[config.mk]
export PLATFORM = ihp-sg13g2
export DESIGN_NAME = if_id_fetch_stage
export DESIGN_NICKNAME = d
export VERILOG_FILES = /design/src/rtl/if_id_fetch_stage.sv
export SDC_FILE = /design/constraint.sdc
export NUM_CORES = 1
export LEC_CHECK = 0
export ABC_AREA = 1
export BUFFER_PORTS_ARGS = -buffer_cell sg13g2_buf_2
export CAP_MARGIN = 20
export CORE_MARGIN = 20
export CORE_UTILIZATION = 35
export DETAILED_ROUTE_END_ITERATION = 8
export PLACE_DENSITY_LB_ADDON = 0.1
export SLEW_MARGIN = 20
export SYNTH_ARGS = -nofsm -noshare
export SYNTH_HDL_FRONTEND = slang
export SYNTH_SLANG_ARGS = --single-unit
export TNS_END_PERCENT = 10
[constraint.sdc]
create_clock -name Clk -period 2.2 [get_ports Clk]
set_input_delay 0.22 -clock Clk [delete_from_list [all_inputs] [get_ports Clk]]
set_output_delay 0.22 -clock Clk [all_outputs]
set_load 0.005 [all_outputs]
[src/rtl/if_id_fetch_stage.sv]
// Instruction-fetch front end: PC, 1-entry fetch slot, req/ack IMEM port and IF/ID register.
// Optional perf counters (Stall_Count/Flush_Count) exist only when FETCH_PERF_EN is defined.
module if_id_fetch_stage #(
    parameter logic [31:0] RESET_PC  = 32'h0000_0000,
    parameter logic [31:0] NOP_INSTR = 32'h0000_0000
`ifdef FETCH_PERF_EN
    ,
    parameter int unsigned PERF_W    = 16
`endif
) (
    input  logic        Clk,
    input  logic        Rst,
    input  logic        PCSrc,
    input  logic [31:0] BranchTarget,
    input  logic        PC_Write,
    input  logic [1:0]  IF_ID_Signal,
    output logic        IMem_Req,
    output logic [31:0] IMem_Addr,
    input  logic        IMem_Ack,
    input  logic [31:0] IMem_Data,
    output logic [31:0] IF_Instruction,
    output logic [31:0] ID_Instruction,
    output logic [31:0] ID_PCPlus4,
    output logic        ID_Valid
`ifdef FETCH_PERF_EN
    ,
    output logic [PERF_W-1:0] Stall_Count,
    output logic [PERF_W-1:0] Flush_Count
`endif
);

    typedef enum logic [1:0] {
        S_IDLE,
        S_FETCH,
        S_FULL,
        S_DRAIN
    } state_t;

    state_t      state_q, state_d;
    logic [31:0] pc_q, pc_d;
    logic [31:0] addr_q, addr_d;
    logic [31:0] slot_q, slot_d;
    logic [31:0] slot_pc_q, slot_pc_d;
    logic        slot_valid_q, slot_valid_d;
    logic [31:0] id_instr_q, id_instr_d;
    logic [31:0] id_pcp4_q, id_pcp4_d;
    logic        id_valid_q, id_valid_d;

    logic [31:0] target;
    logic        req;
    logic        ack;
    logic        ctrl_ok;
    logic        consume;
    logic        slot_free;

    assign target    = BranchTarget & ~32'd3;
    assign req       = (state_q == S_FETCH) || (state_q == S_DRAIN);
    assign ack       = req && IMem_Ack;
    assign ctrl_ok   = (IF_ID_Signal == 2'd0) && !PC_Write;
    assign consume   = ctrl_ok && !PCSrc && slot_valid_q;
    assign slot_free = !slot_valid_q || consume;

    assign IMem_Req       = req;
    assign IMem_Addr      = addr_q;
    assign IF_Instruction = slot_valid_q ? slot_q : NOP_INSTR;
    assign ID_Instruction = id_instr_q;
    assign ID_PCPlus4     = id_pcp4_q;
    assign ID_Valid       = id_valid_q;

    always_comb begin
        state_d      = state_q;
        pc_d         = pc_q;
        slot_d       = slot_q;
        slot_pc_d    = slot_pc_q;
        slot_valid_d = slot_valid_q;
        id_instr_d   = id_instr_q;
        id_pcp4_d    = id_pcp4_q;
        id_valid_d   = id_valid_q;

        if (PCSrc || IF_ID_Signal[1]) begin
            id_instr_d = NOP_INSTR;
            id_valid_d = 1'b0;
        end else if (IF_ID_Signal == 2'd0) begin
            if (consume) begin
                id_instr_d = slot_q;
                id_pcp4_d  = slot_pc_q + 32'd4;
                id_valid_d = 1'b1;
            end else begin
                id_instr_d = NOP_INSTR;
                id_valid_d = 1'b0;
            end
        end

        if (consume) begin
            slot_valid_d = 1'b0;
        end

        // An ack that finds the slot occupied and unconsumed is dropped; the PC
        // is not advanced, so the word is refetched once the slot drains.
        unique case (state_q)
            S_IDLE: state_d = S_FETCH;
            S_FETCH: begin
                if (ack) begin
                    if (PCSrc) begin
                        state_d = S_FETCH;
                    end else if (slot_free) begin
                        slot_d       = IMem_Data;
                        slot_pc_d    = addr_q;
                        slot_valid_d = 1'b1;
                        pc_d         = pc_q + 32'd4;
                        state_d      = ctrl_ok ? S_FETCH : S_FULL;
                    end else begin
                        state_d = S_FULL;
                    end
                end else if (PCSrc) begin
                    state_d = S_DRAIN;
                end
            end
            S_FULL: begin
                if (PCSrc || consume) begin
                    state_d = S_FETCH;
                end
            end
            S_DRAIN: begin
                if (ack) begin
                    state_d = S_FETCH;
                end
            end
            default: state_d = S_IDLE;
        endcase

        if (PCSrc) begin
            pc_d         = target;
            slot_valid_d = 1'b0;
        end

        addr_d = (state_d == S_DRAIN) ? addr_q : pc_d;
    end

    always_ff @(posedge Clk or negedge Rst) begin
        if (!Rst) begin
            state_q      <= S_IDLE;
            pc_q         <= RESET_PC;
            addr_q       <= RESET_PC;
            slot_q       <= '0;
            slot_pc_q    <= '0;
            slot_valid_q <= 1'b0;
            id_instr_q   <= NOP_INSTR;
            id_pcp4_q    <= '0;
            id_valid_q   <= 1'b0;
        end else begin
            state_q      <= state_d;
            pc_q         <= pc_d;
            addr_q       <= addr_d;
            slot_q       <= slot_d;
            slot_pc_q    <= slot_pc_d;
            slot_valid_q <= slot_valid_d;
            id_instr_q   <= id_instr_d;
            id_pcp4_q    <= id_pcp4_d;
            id_valid_q   <= id_valid_d;
        end
    end

`ifdef FETCH_PERF_EN
    logic [PERF_W-1:0] stall_cnt_q;
    logic [PERF_W-1:0] flush_cnt_q;

    always_ff @(posedge Clk or negedge Rst) begin
        if (!Rst) begin
            stall_cnt_q <= '0;
            flush_cnt_q <= '0;
        end else begin
            if ((IF_ID_Signal == 2'd1) && (stall_cnt_q != '1)) begin
                stall_cnt_q <= stall_cnt_q + PERF_W'(1);
            end
            if ((IF_ID_Signal[1] || PCSrc) && (flush_cnt_q != '1)) begin
                flush_cnt_q <= flush_cnt_q + PERF_W'(1);
            end
        end
    end

    assign Stall_Count = stall_cnt_q;
    assign Flush_Count = flush_cnt_q;
`endif

endmodule
==> After elaboration in Yosys (flattened, before gate mapping) <==
Cells that the tools add are included.
{ "word_totals": {"regBits": 196, "inputBits": 71, "out_inout_bits": 130, "wordCells": 57} }
{ "op_classes": {"mux": 24, "n_eq_ne": 4, "n_addsub": 2, "bitwise_logic": 2, "reduce_logical": 16} }
{ "op_table": {"columns": ["operator", "count"], "rows": [
  ["$mux 32", 8],
  ["$add 32x3->32 const B", 2],
  ["$mux 2", 7],
  ["$mux 1", 8],
  ["$pmux 2 s4", 1],
  ["$eq 2x2->1 const B", 3],
  ["$logic_and 1x1->1", 4],
  ["$logic_not 2->1", 2],
  ["$logic_or 1x1->1", 4],
  ["$reduce_and 4->1", 1],
  ["$logic_not 1->1", 3],
  ["$reduce_and 3->1", 1],
  ["$eq 2x1->1 const B", 1],
  ["$not 1->1", 2],
  ["$reduce_bool 2->1", 1]
]} }

==> Logic depth before layout (Yosys ltp) <==
Gate-level depths: netlist (run 1).
{ "logic_depth": {"ltp_word": 10, "ltp_mapped": 19, "ltp_nobuf": 19} }

==> Worst setup path after synthesis (run 1) <==
OpenSTA, ideal clock, no wires.
{ "synth_timing": {"kind": "register to register", "from": "register slot_pc_q[2]", "to": "register id_pcp4_q[31], in the netlist ID_PCPlus4[31]", "required_time_ns": 2.082, "n_path_buf": 0, "path_slack_ns": 0.026, "period_less_slack_ns": 2.174, "path_stages_with_launch": 15, "arrival_time_ns": 2.057, "setup_time_ns": 0.118, "cell_sequence": "dfrbpq_1 > nand2_2 > nor3_2 > nand4_1 > nor3_2 > nand4_1 > nor3_2 > nand4_1 > nor3_2 > nand4_1 > nor3_2 > nand3_1 > nand2b_2 > nand3_1 > nand2_1"} }
{ "synth_via": {"elab_chain_cells": 1} }
{ "synth_rtl": {"columns": ["item", "line_no", "source"], "rows": [
  ["start: declaration", "43", "logic [31:0] slot_pc_q, slot_pc_d;"],
  ["start signal: assignment", "156", "slot_pc_q <= slot_pc_d;"],
  ["$add 32x3->32", "86", "id_pcp4_d = slot_pc_q + 32'd4;"],
  ["end signal: assignment", "159", "id_pcp4_q <= id_pcp4_d;"],
  ["end: declaration", "46", "logic [31:0] id_pcp4_q, id_pcp4_d;"]
]} }
Every way passes these cells.
A chain may end at the register's enable or synchronous reset.

==> Worst setup path after layout (run 1) <==
{ "layout_timing": {"from": "register slot_pc_q[3]", "to": "register id_pcp4_q[31], in the netlist ID_PCPlus4[31]"} }
The elaborated chain is that of the path after synthesis.

==> metrics.csv, run 1 <==
metric,value,unit
fin_area,0.0200,sq mm
multi_input_area,0.00521,sq mm
diodes,0,
synth_top_cell_by_area,dfrbpq_1,
avgSynthCellArea,16.8,sq um
tapCellCount,0,
wl_metal3,17800,um
critPathRequiredTime,2460,ps
syn_inst,949,
ys_seq_area_frac,0.601,
dr.pass1.iters,4,
fp.dieH,254,um
syn_area,0.0160,sq mm
grt_pass1_vias,7586,
synth_area_leaders,"dfrbpq_1 (60%), nand2_1 (8.1%), o21ai_1 (7.0%)",
fmax,0.473,GHz
track_usage,0.0723,
worstPathArrival,2370,ps
path_cells,nand2_2 -> nor3_2 -> nand4_1 -> nor3_2 -> nand4_1 -> nor3_2 -> nand4_1 -> nor3_2 -> nand4_1 -> nor3_2 -> nand3_1 -> nand2b_2 -> nand3_1 -> nand2_1,
die-area,0.0643,sq mm
synthDistinctLibCells,25,
dp_hpwl,28400,um
tightest_slew,282,ps
grt_pass1_wl,53100,um
reg2reg_depth,14,
hold_violations,0,
cts_buffers,49,
cts_tree,done,
finalMaxSlewViolations,0,
final_cell_count_no_fill,1284,
powerDensity,612,mW/mm^2
drc,0,
fillers,2738,
grt_overflow,0,
area_growth,25.5,%
viasPerCell,5.43,
place_area,0.0184,sq mm
r2r_slack,90,ps
grt_max_degree,17,
cts_htree_levels,5,
period_needed,2110,ps
initial_core_util,0.361,
portBuffers,198,
setup_viol,0,
fin_tns_setup,0,ps
ys_ff_latch,196,
seq_area,0.00961,sq mm
drive_above_1_share,0.214,
fp.dieW,254,um
dr.max_layer_used,Metal4,
cts_buffer_depth,3,
pre_cts_slack,-8.46,ps
clock-sinks,196,
fin_nets,1353,
drt-wirelength-per-cell,27.4,um
end_kind,flip-flop,
vdd_drop_max,13200,uV
hold-path-cell-count,3,
relSlewSlack,0.888,
fin_skew,7.32,ps
gp_congestion,0.546,
first_iter_violations,272,
worst_slack,86.3,ps
clkTransAtPathRegs,30,ps
num_rows,55,
syn-num-nets,1020,
whs,35.6,ps
postRouteWirelength,35200,um
clock_latency,370,ps
crit_type,reg2reg,
path_common_cell,nor3_2,
synth_top_area_share,0.601,
core_area,0.0443,sq mm
cpPeakStageDelay,220,ps
critPathLaunchType,flip-flop,
cts_root_buf,buf_8,
failed_checks,fanout limit,
yosysWarnings,1,
outcome,"finished, violations left",
wl_metal2,17400,um
dp.cells,1224,
hold_class,in2reg,
wl_metal4,72,um
leakagePower,1620,nW
via_count,6967,
cts_setup_buffers,0,
cap_violations,0,
rsz0062_at_grt,yes,
antenna_found_initial,0,
ant_nets,0,
drv_fanout,1,
finalCritPeriodShare,0.961,
cp_max_fo,4,
crit_slowest_cell,nand4_1,
io_pins,201,
-- power by group --
part	switching [W]	internal (W)	total [W]
Clock	0.00109	0.00216	0.00326
Sequential	0.000478	0.00640	0.00687
Combinational	0.00113	0.00101	0.00214
-- layer usage --
metal,global-route usage,up-vias
Metal1,-,3824
Metal2,0.161,3122
Metal3,0.131,21
Metal4,0,0
Metal5,0,-
-- cell families after synthesis --
group | count (synthesis) | synth area share
flip-flops | 196 | 0.601
AO/OA/AOI/OAI | 166 | 0.0953
multiplexers | 37 | 0.0420
XOR/XNOR | 32 | 0.0291
AND/OR/NAND/NOR | 318 | 0.159
buffers and inverters | 200 | 0.0735
-- synth_stat cells --
cell type  count
dfrbpq_1     196
nand2_1      178
inv_1        157
o21ai_1      123
nor2_1        60
buf_1         42
a21oi_1       38
mux2_1        37
nand3_1       24
xnor2_1       23
nor3_1        13
nand2b_1      11
nand4_1       11
xor2_1         9
nor2b_1        6
nor3_2         5
a21o_1         4
nand2_2        3
and2_1         2
nor4_1         2
a22oi_1        1
buf_4          1
nand2b_2       1
nand3b_1       1
nor4_2         1
-- critical path: cells and delay by family, from the launching register on --
family	cells	cell delay [ps]
flops	1	190
simple gates	14	1840
-- layout by cell type, fill, tap and decap left out --
cell,count
nor2_2,1
buf_4,1
inv_2,1
buf_16,16
buf_1,107
xor2_1,9
mux2_1,37
nor3_1,13
o21ai_1,123
a21o_1,4
a21oi_2,1
a21oi_1,37
nand2b_1,11
nand3b_1,1
dfrbpq_2,2
nor2b_1,6
and2_1,2
buf_8,36
buf_2,207
xnor2_1,23
nand2_2,3
dfrbpq_1,194
nor3_2,5
nor4_1,2
nand4_1,11
inv_1,160
nand3_1,24
dlygate4sd3_1,7
nand2b_2,1
nor4_2,1
a22oi_1,1
nor2_1,59
nand2_1,178
-- registers in the layout (all words and copies together), names as in the netlist --
name / count
ID_Valid: 1
ID_Instruction: 32
slot_pc_q: 32
state_q: 2
slot_valid_q: 1
pc_q: 32
slot_q: 32
IMem_Addr: 32
ID_PCPlus4: 32
-- final cells by class --
cell class	count	share of cell area
clock buffers	49	0.0750
clock inverters	4	0.00109
inverters	157	0.0427
multi-input cells	553	0.260
flip-flops and latches	196	0.479
repair buffers	325	0.142
-- per-stage QoR --
| stage | util | power, W |
|---|---|---|
| finish | 0.452 | 0.0123 |
| global route | 0.452 | 0.0129 |
| CTS | 0.450 | 0.0124 |
| detailed placement | 0.415 | 0.00911 |
| global placement | 0.415 | 0.00911 |
| floorplan | - | 0.00793 |
-- final timing paths --
check                                 start                 end
max reg2reg                    slot_pc_q[3]      ID_PCPlus4[31]
min reg2reg                         pc_q[1]             pc_q[1]
max in group asynchronous               Rst  ID_Instruction[21]
max                            slot_pc_q[3]      ID_PCPlus4[31]
min                        BranchTarget[10]            pc_q[10]
min in group asynchronous               Rst       IMem_Addr[16]
-- timing repair --
action                                 4_1_cts  5_1_grt
hold buffers                                 0        7
setup endpoints to repair                    0       12
endpoints found under the hold margin        0        7
resized for setup                            0        5
(Power assumes the default switching activity.)
==> run 2: changes to the inputs <==
==> constraint.sdc (replaced) <==
create_clock -name Clk -period 2.2 [get_ports Clk]
set_input_delay 0.11 -clock Clk [delete_from_list [all_inputs] [get_ports Clk]]
set_output_delay 0.11 -clock Clk [all_outputs]
set_load 0.005 [all_outputs]
==> metrics.csv, run 2 (same netlist as run 1, synthesis figures left out) <==
metric,value,unit
cts_tree,done,
fin_nets,1410,
initial_core_util,0.361,
pre_cts_slack,41.7,ps
critPathLaunchType,flip-flop,
outcome,"finished, violations left",
dp_hpwl,28500,um
diodes,0,
tapCellCount,0,
fin_util,0.472,
grt_pass1_wl,55300,um
leakagePower,1590,nW
core_area,0.0443,sq mm
clock-sinks,196,
fin_skew,6.27,ps
track_usage,0.0747,
cp_max_fo,4,
clkTransAtPathRegs,30,ps
finalCritPeriodShare,0.953,
layout_common_cells,"buf_2 (207), dfrbpq_1 (192), nand2_1 (178), inv_1 (159), o21ai_1 (123)",
failed_checks,fanout limit,
cts_htree_levels,5,
powerDensity,588,mW/mm^2
fp.dieW,254,um
cts_buffers,49,
cap_violations,0,
cts_buffer_depth,3,
multi_input_area,0.00520,sq mm
first_iter_violations,204,
end_kind,flip-flop,
drt-wirelength-per-cell,26.9,um
antenna_found_initial,0,
drv_fanout,1,
fp.dieH,254,um
area_growth,31.0,%
cts_root_buf,buf_8,
die-area,0.0643,sq mm
period_needed,2100,ps
finalMaxSlewViolations,0,
worst_slack,103,ps
drc,0,
mostFrequentLayoutCell,buf_2,
portBuffers,198,
dr.pass1.iters,4,
viasPerCell,5.34,
gp_congestion,0.543,
vdd_drop_max,19300,uV
hold_class,in2reg,
grt_overflow,0,
crit_type,reg2reg,
grt_pass1_vias,7879,
grt_max_degree,17,
fillers,2646,
io_pins,201,
seq_area,0.00961,sq mm
via_count,7167,
postRouteWirelength,36100,um
critPathRequiredTime,2450,ps
worstPathArrival,2350,ps
setup_viol,0,
hold_violations,0,
relSlewSlack,0.892,
num_rows,55,
fmax,0.477,GHz
clock_latency,370,ps
ant_nets,0,
rsz0062_at_grt,yes,
tightest_slew,270,ps
drive_above_1_share,0.204,
-- run 2: cell count changes in the layout (fill, tap and decap cells not counted) --
| cell | previous run | this run |
|---|---|---|
| inv_2 | 1 | 2 |
| buf_8 | 36 | 33 |
| dfrbpq_2 | 2 | 4 |
| inv_1 | 160 | 159 |
| buf_1 | 107 | 111 |
| nor2_1 | 59 | 60 |
| nor2_2 | 1 | 0 |
| dfrbpq_1 | 194 | 192 |
| dlygate4sd3_1 | 7 | 63 |
-- run 2: path summary, 6_finish.rpt --
check / cells past startpoint / slack, ps / endpoint / start
max in group asynchronous: 4 / 1450 / slot_q[29] / Rst
setup reg to reg: 15 / 100 / ID_PCPlus4[31] / slot_pc_q[3]
min in group asynchronous: 2 / 150 / pc_q[11] / Rst
hold / removal: 3 / 80 / slot_valid_q / PCSrc
setup / recovery: 15 / 100 / ID_PCPlus4[31] / slot_pc_q[3]
hold reg to reg: 1 / 270 / pc_q[0] / pc_q[0]
-- run 2: stage by stage --
| stage | setup TNS [ps] | total power (W) | hold WS (ps) | cells | cell area [sq um] |
|---|---|---|---|---|---|
| 3_3_place_gp | 0 | 0.00910 | 268 | 1223 | 18300 |
| 3_5_place_dp | 0 | 0.00910 | 268 | 1223 | 18300 |
| 2_1_floorplan | 0 | 0.00793 | 207 | 949 | 16000 |
| 4_1_cts | 0 | 0.0125 | 55.8 | 1339 | 20900 |
| 5_1_grt | -495 | 0.0130 | 65.8 | 1341 | 20900 |
| 6_report | 0 | 0.0123 | 76.6 | 1341 | 20900 |
-- run 2: worst max-delay path, stage by stage, from the launching register on --
cell      delay (ps)
dfrbpq_2         180
nand2_2           60
nor3_2           100
nand4_1          170
nor3_2           170
nand4_1          170
nor3_2           110
nand4_1          130
buf_2            110
nor3_2            80
nand4_1          170
nor3_2           210
nand3_1          150
nand2b_2          50
nand3_1           70
nand2_1           40
-- run 2: area by class of cell --
cell class / instances / area share
clock inverter: 4 / 0.00104
multi-input combinational: 553 / 0.249
clock buffer: 49 / 0.0719
inverter: 157 / 0.0410
sequential: 196 / 0.459
timing repair buffer: 382 / 0.178
-- run 2: layer usage --
layer | wire, um | vias up | global-route usage
Metal5 | 5 | - | 0
Metal4 | 97 | 2 | 0
Metal3 | 17500 | 28 | 0.129
Metal2 | 18500 | 3192 | 0.174
Metal1 | - | 3945 | -
-- run 2: repair_timing --
| item | in CTS | in global routing |
|---|---|---|
| endpoints found under the hold margin | 70 | 0 |
| setup buffers | 0 | 2 |
| setup endpoints to repair | 0 | 9 |
| gates resized for setup | 0 | 7 |
| hold buffers | 63 | 0 |
-- run 2: report_power, final --
part | internal, W | switching, W | total [W]
Clock | 0.00216 | 0.00108 | 0.00324
Combinational | 0.00106 | 0.00113 | 0.00220
Sequential | 0.00640 | 0.000476 | 0.00688
Total | 0.00962 | 0.00269 | 0.0123
==> run 3: changes to the inputs <==
--- a/config.mk
+++ b/config.mk
@@ -8,7 +8,7 @@
 export ABC_AREA = 1
 export BUFFER_PORTS_ARGS = -buffer_cell sg13g2_buf_2
 export CAP_MARGIN = 20
-export CORE_MARGIN = 20
+export CORE_MARGIN = 17
 export CORE_UTILIZATION = 35
 export DETAILED_ROUTE_END_ITERATION = 8
 export PLACE_DENSITY_LB_ADDON = 0.1
==> metrics.csv, run 3 (same netlist as run 1, synthesis figures left out) <==
metric,value,unit
clock-sinks,196,
area_growth,31.1,%
rsz0062_at_grt,yes,
setup_viol,0,
tightest_slew,251,ps
drive_above_1_share,0.199,
fmax,0.481,GHz
track_usage,0.0760,
via_count,7155,
dp_hpwl,27500,um
p_seq_frac,0.557,
end_kind,flip-flop,
portBuffers,198,
post_cts_resize_count,0,
hold_violations,0,
diodes,0,
place_area,0.0183,sq mm
fin_nets,1411,
vdd_drop_max,15100,uV
gp_congestion,0.499,
fp.dieW,248,um
fin_skew,15.3,ps
core_area,0.0451,sq mm
p_int,0.00963,W
swShare,0.220,
grt_overflow,0,
cts_htree_levels,5,
finalCritPeriodShare,0.946,
critPathRequiredTime,2460,ps
outcome,"finished, violations left",
reg2reg_depth,15,
first_iter_violations,236,
layout_common_cells,"buf_2 (204), dfrbpq_1 (196), nand2_1 (178), inv_1 (161), o21ai_1 (123)",
hold_class,in2reg,
viasPerCell,5.33,
wl_metal2,17700,um
period_needed,2080,ps
r2r_end,ID_PCPlus4[31],
wl_metal3,17200,um
worstPathArrival,2340,ps
num_rows,56,
reg2reg_from,slot_pc_q[3],
clkTransAtPathRegs,30,ps
hold-path-cell-count,4,
postRouteWirelength,35100,um
fp.dieH,248,um
cts_root_buf,buf_8,
cp_max_fo,4,
ant_nets,0,
cts_buffer_depth,3,
grt_pass1_wl,53900,um
drt-wirelength-per-cell,26.2,um
die-area,0.0613,sq mm
powerDensity,590,mW/mm^2
failed_checks,fanout limit,
grt_max_degree,17,
crit_type,reg2reg,
cts_tree,done,
drc,0,
drv_fanout,1,
cap_violations,0,
r2r_slack,120,ps
critPathLaunchType,flip-flop,
grt_pass1_vias,7961,
finalMaxSlewViolations,0,
p_sw,0.00272,W
initial_core_util,0.354,
fin_tns_setup,0,ps
fin_area,0.0209,sq mm
antenna_found_initial,0,
min_from,IF_ID_Signal[0],
dr.pass1.iters,4,
mostFrequentLayoutCell,buf_2,
holdPathEnd,ID_Instruction[4],
tapCellCount,0,
wl_metal4,239,um
clock_latency,380,ps
comb_power_share,0.178,
leakagePower,1630,nW
cts_buffers,49,
io_pins,201,
pwr-share-clk,0.265,
relSlewSlack,0.900,
[run 3: changes by cell type in the layout (fill, tap and decap cells not counted)]
cell and change:
inv_2 -2, buf_4 +3, dlygate4sd3_1 +1, a21oi_2 -1
inv_1 +2, buf_2 -3, a21oi_1 +1, dfrbpq_1 +4
dfrbpq_2 -4
[run 3: critical path, stage by stage (launching register included)]
cell,delay [ps]
dfrbpq_1,190
nand2_2,60
nor3_2,100
nand4_1,160
nor3_2,180
nand4_1,200
nor3_2,110
nand4_1,100
buf_2,110
nor3_2,80
nand4_1,150
nor3_2,200
buf_1,120
nand4_1,90
nand3_1,60
nand2_1,50
[run 3: per-layer routing]
metal / GRT usage / share of wire / vias up
Metal4: 0.00149 / 0.0068 / 0
Metal5: 0 / 0 / -
Metal2: 0.173 / 0.50 / 3178
Metal3: 0.134 / 0.49 / 32
Metal1: - / - / 3945
[run 3: area by class of cell]
type                            count  area (sq um)
Timing Repair Buffer              383          3760
Sequential cell                   196          9600
Inverter                          157           855
Clock inverter                      4          21.8
Fill cell                        2756         24200
Clock buffer                       49          1500
Multi-Input combinational cell    553          5200
[run 3: how the worst max path moves through the flow]
stage	from	endpoint	slack (ps)	cells after the start
finish	slot_pc_q[3]	ID_PCPlus4[31]	120	15
global route	slot_pc_q[3]	ID_PCPlus4[31]	-190	15
CTS	slot_pc_q[3]	ID_PCPlus4[31]	30	14
detailed placement	slot_pc_q[3]	ID_PCPlus4[31]	40	14
global placement	slot_pc_q[3]	ID_PCPlus4[31]	90	14
floorplan	slot_pc_q[2]	ID_PCPlus4[31]	30	14
[run 3: power groups by stage]
stage	registers [W]	logic (W)	clock network, W
4_1_cts	0.00690	0.00226	0.00333
5_1_grt	0.00699	0.00251	0.00348
3_5_place_dp	0.00694	0.00217	0
6_report	0.00688	0.00219	0.00328
3_3_place_gp	0.00693	0.00218	0
2_1_floorplan	0.00681	0.00112	0
[run 3: stage by stage]
stage               hold WS, ps  setup slack, ps  utilization  power (W)  std cells
finish                     55.8              119        0.464     0.0124       1342
global route               38.8             -185        0.464     0.0130       1342
CTS                        41.7             28.5        0.464     0.0125       1339
detailed placement          268             40.1        0.407    0.00911       1222
global placement            268             89.1        0.407    0.00911       1222
floorplan                   207             25.8            -    0.00793        949
[run 3: timing repair]
action                     CTS  global route
setup endpoints to repair    0            12
hold buffers                64             0
hold endpoints to repair    67             0
setup buffers                0             3
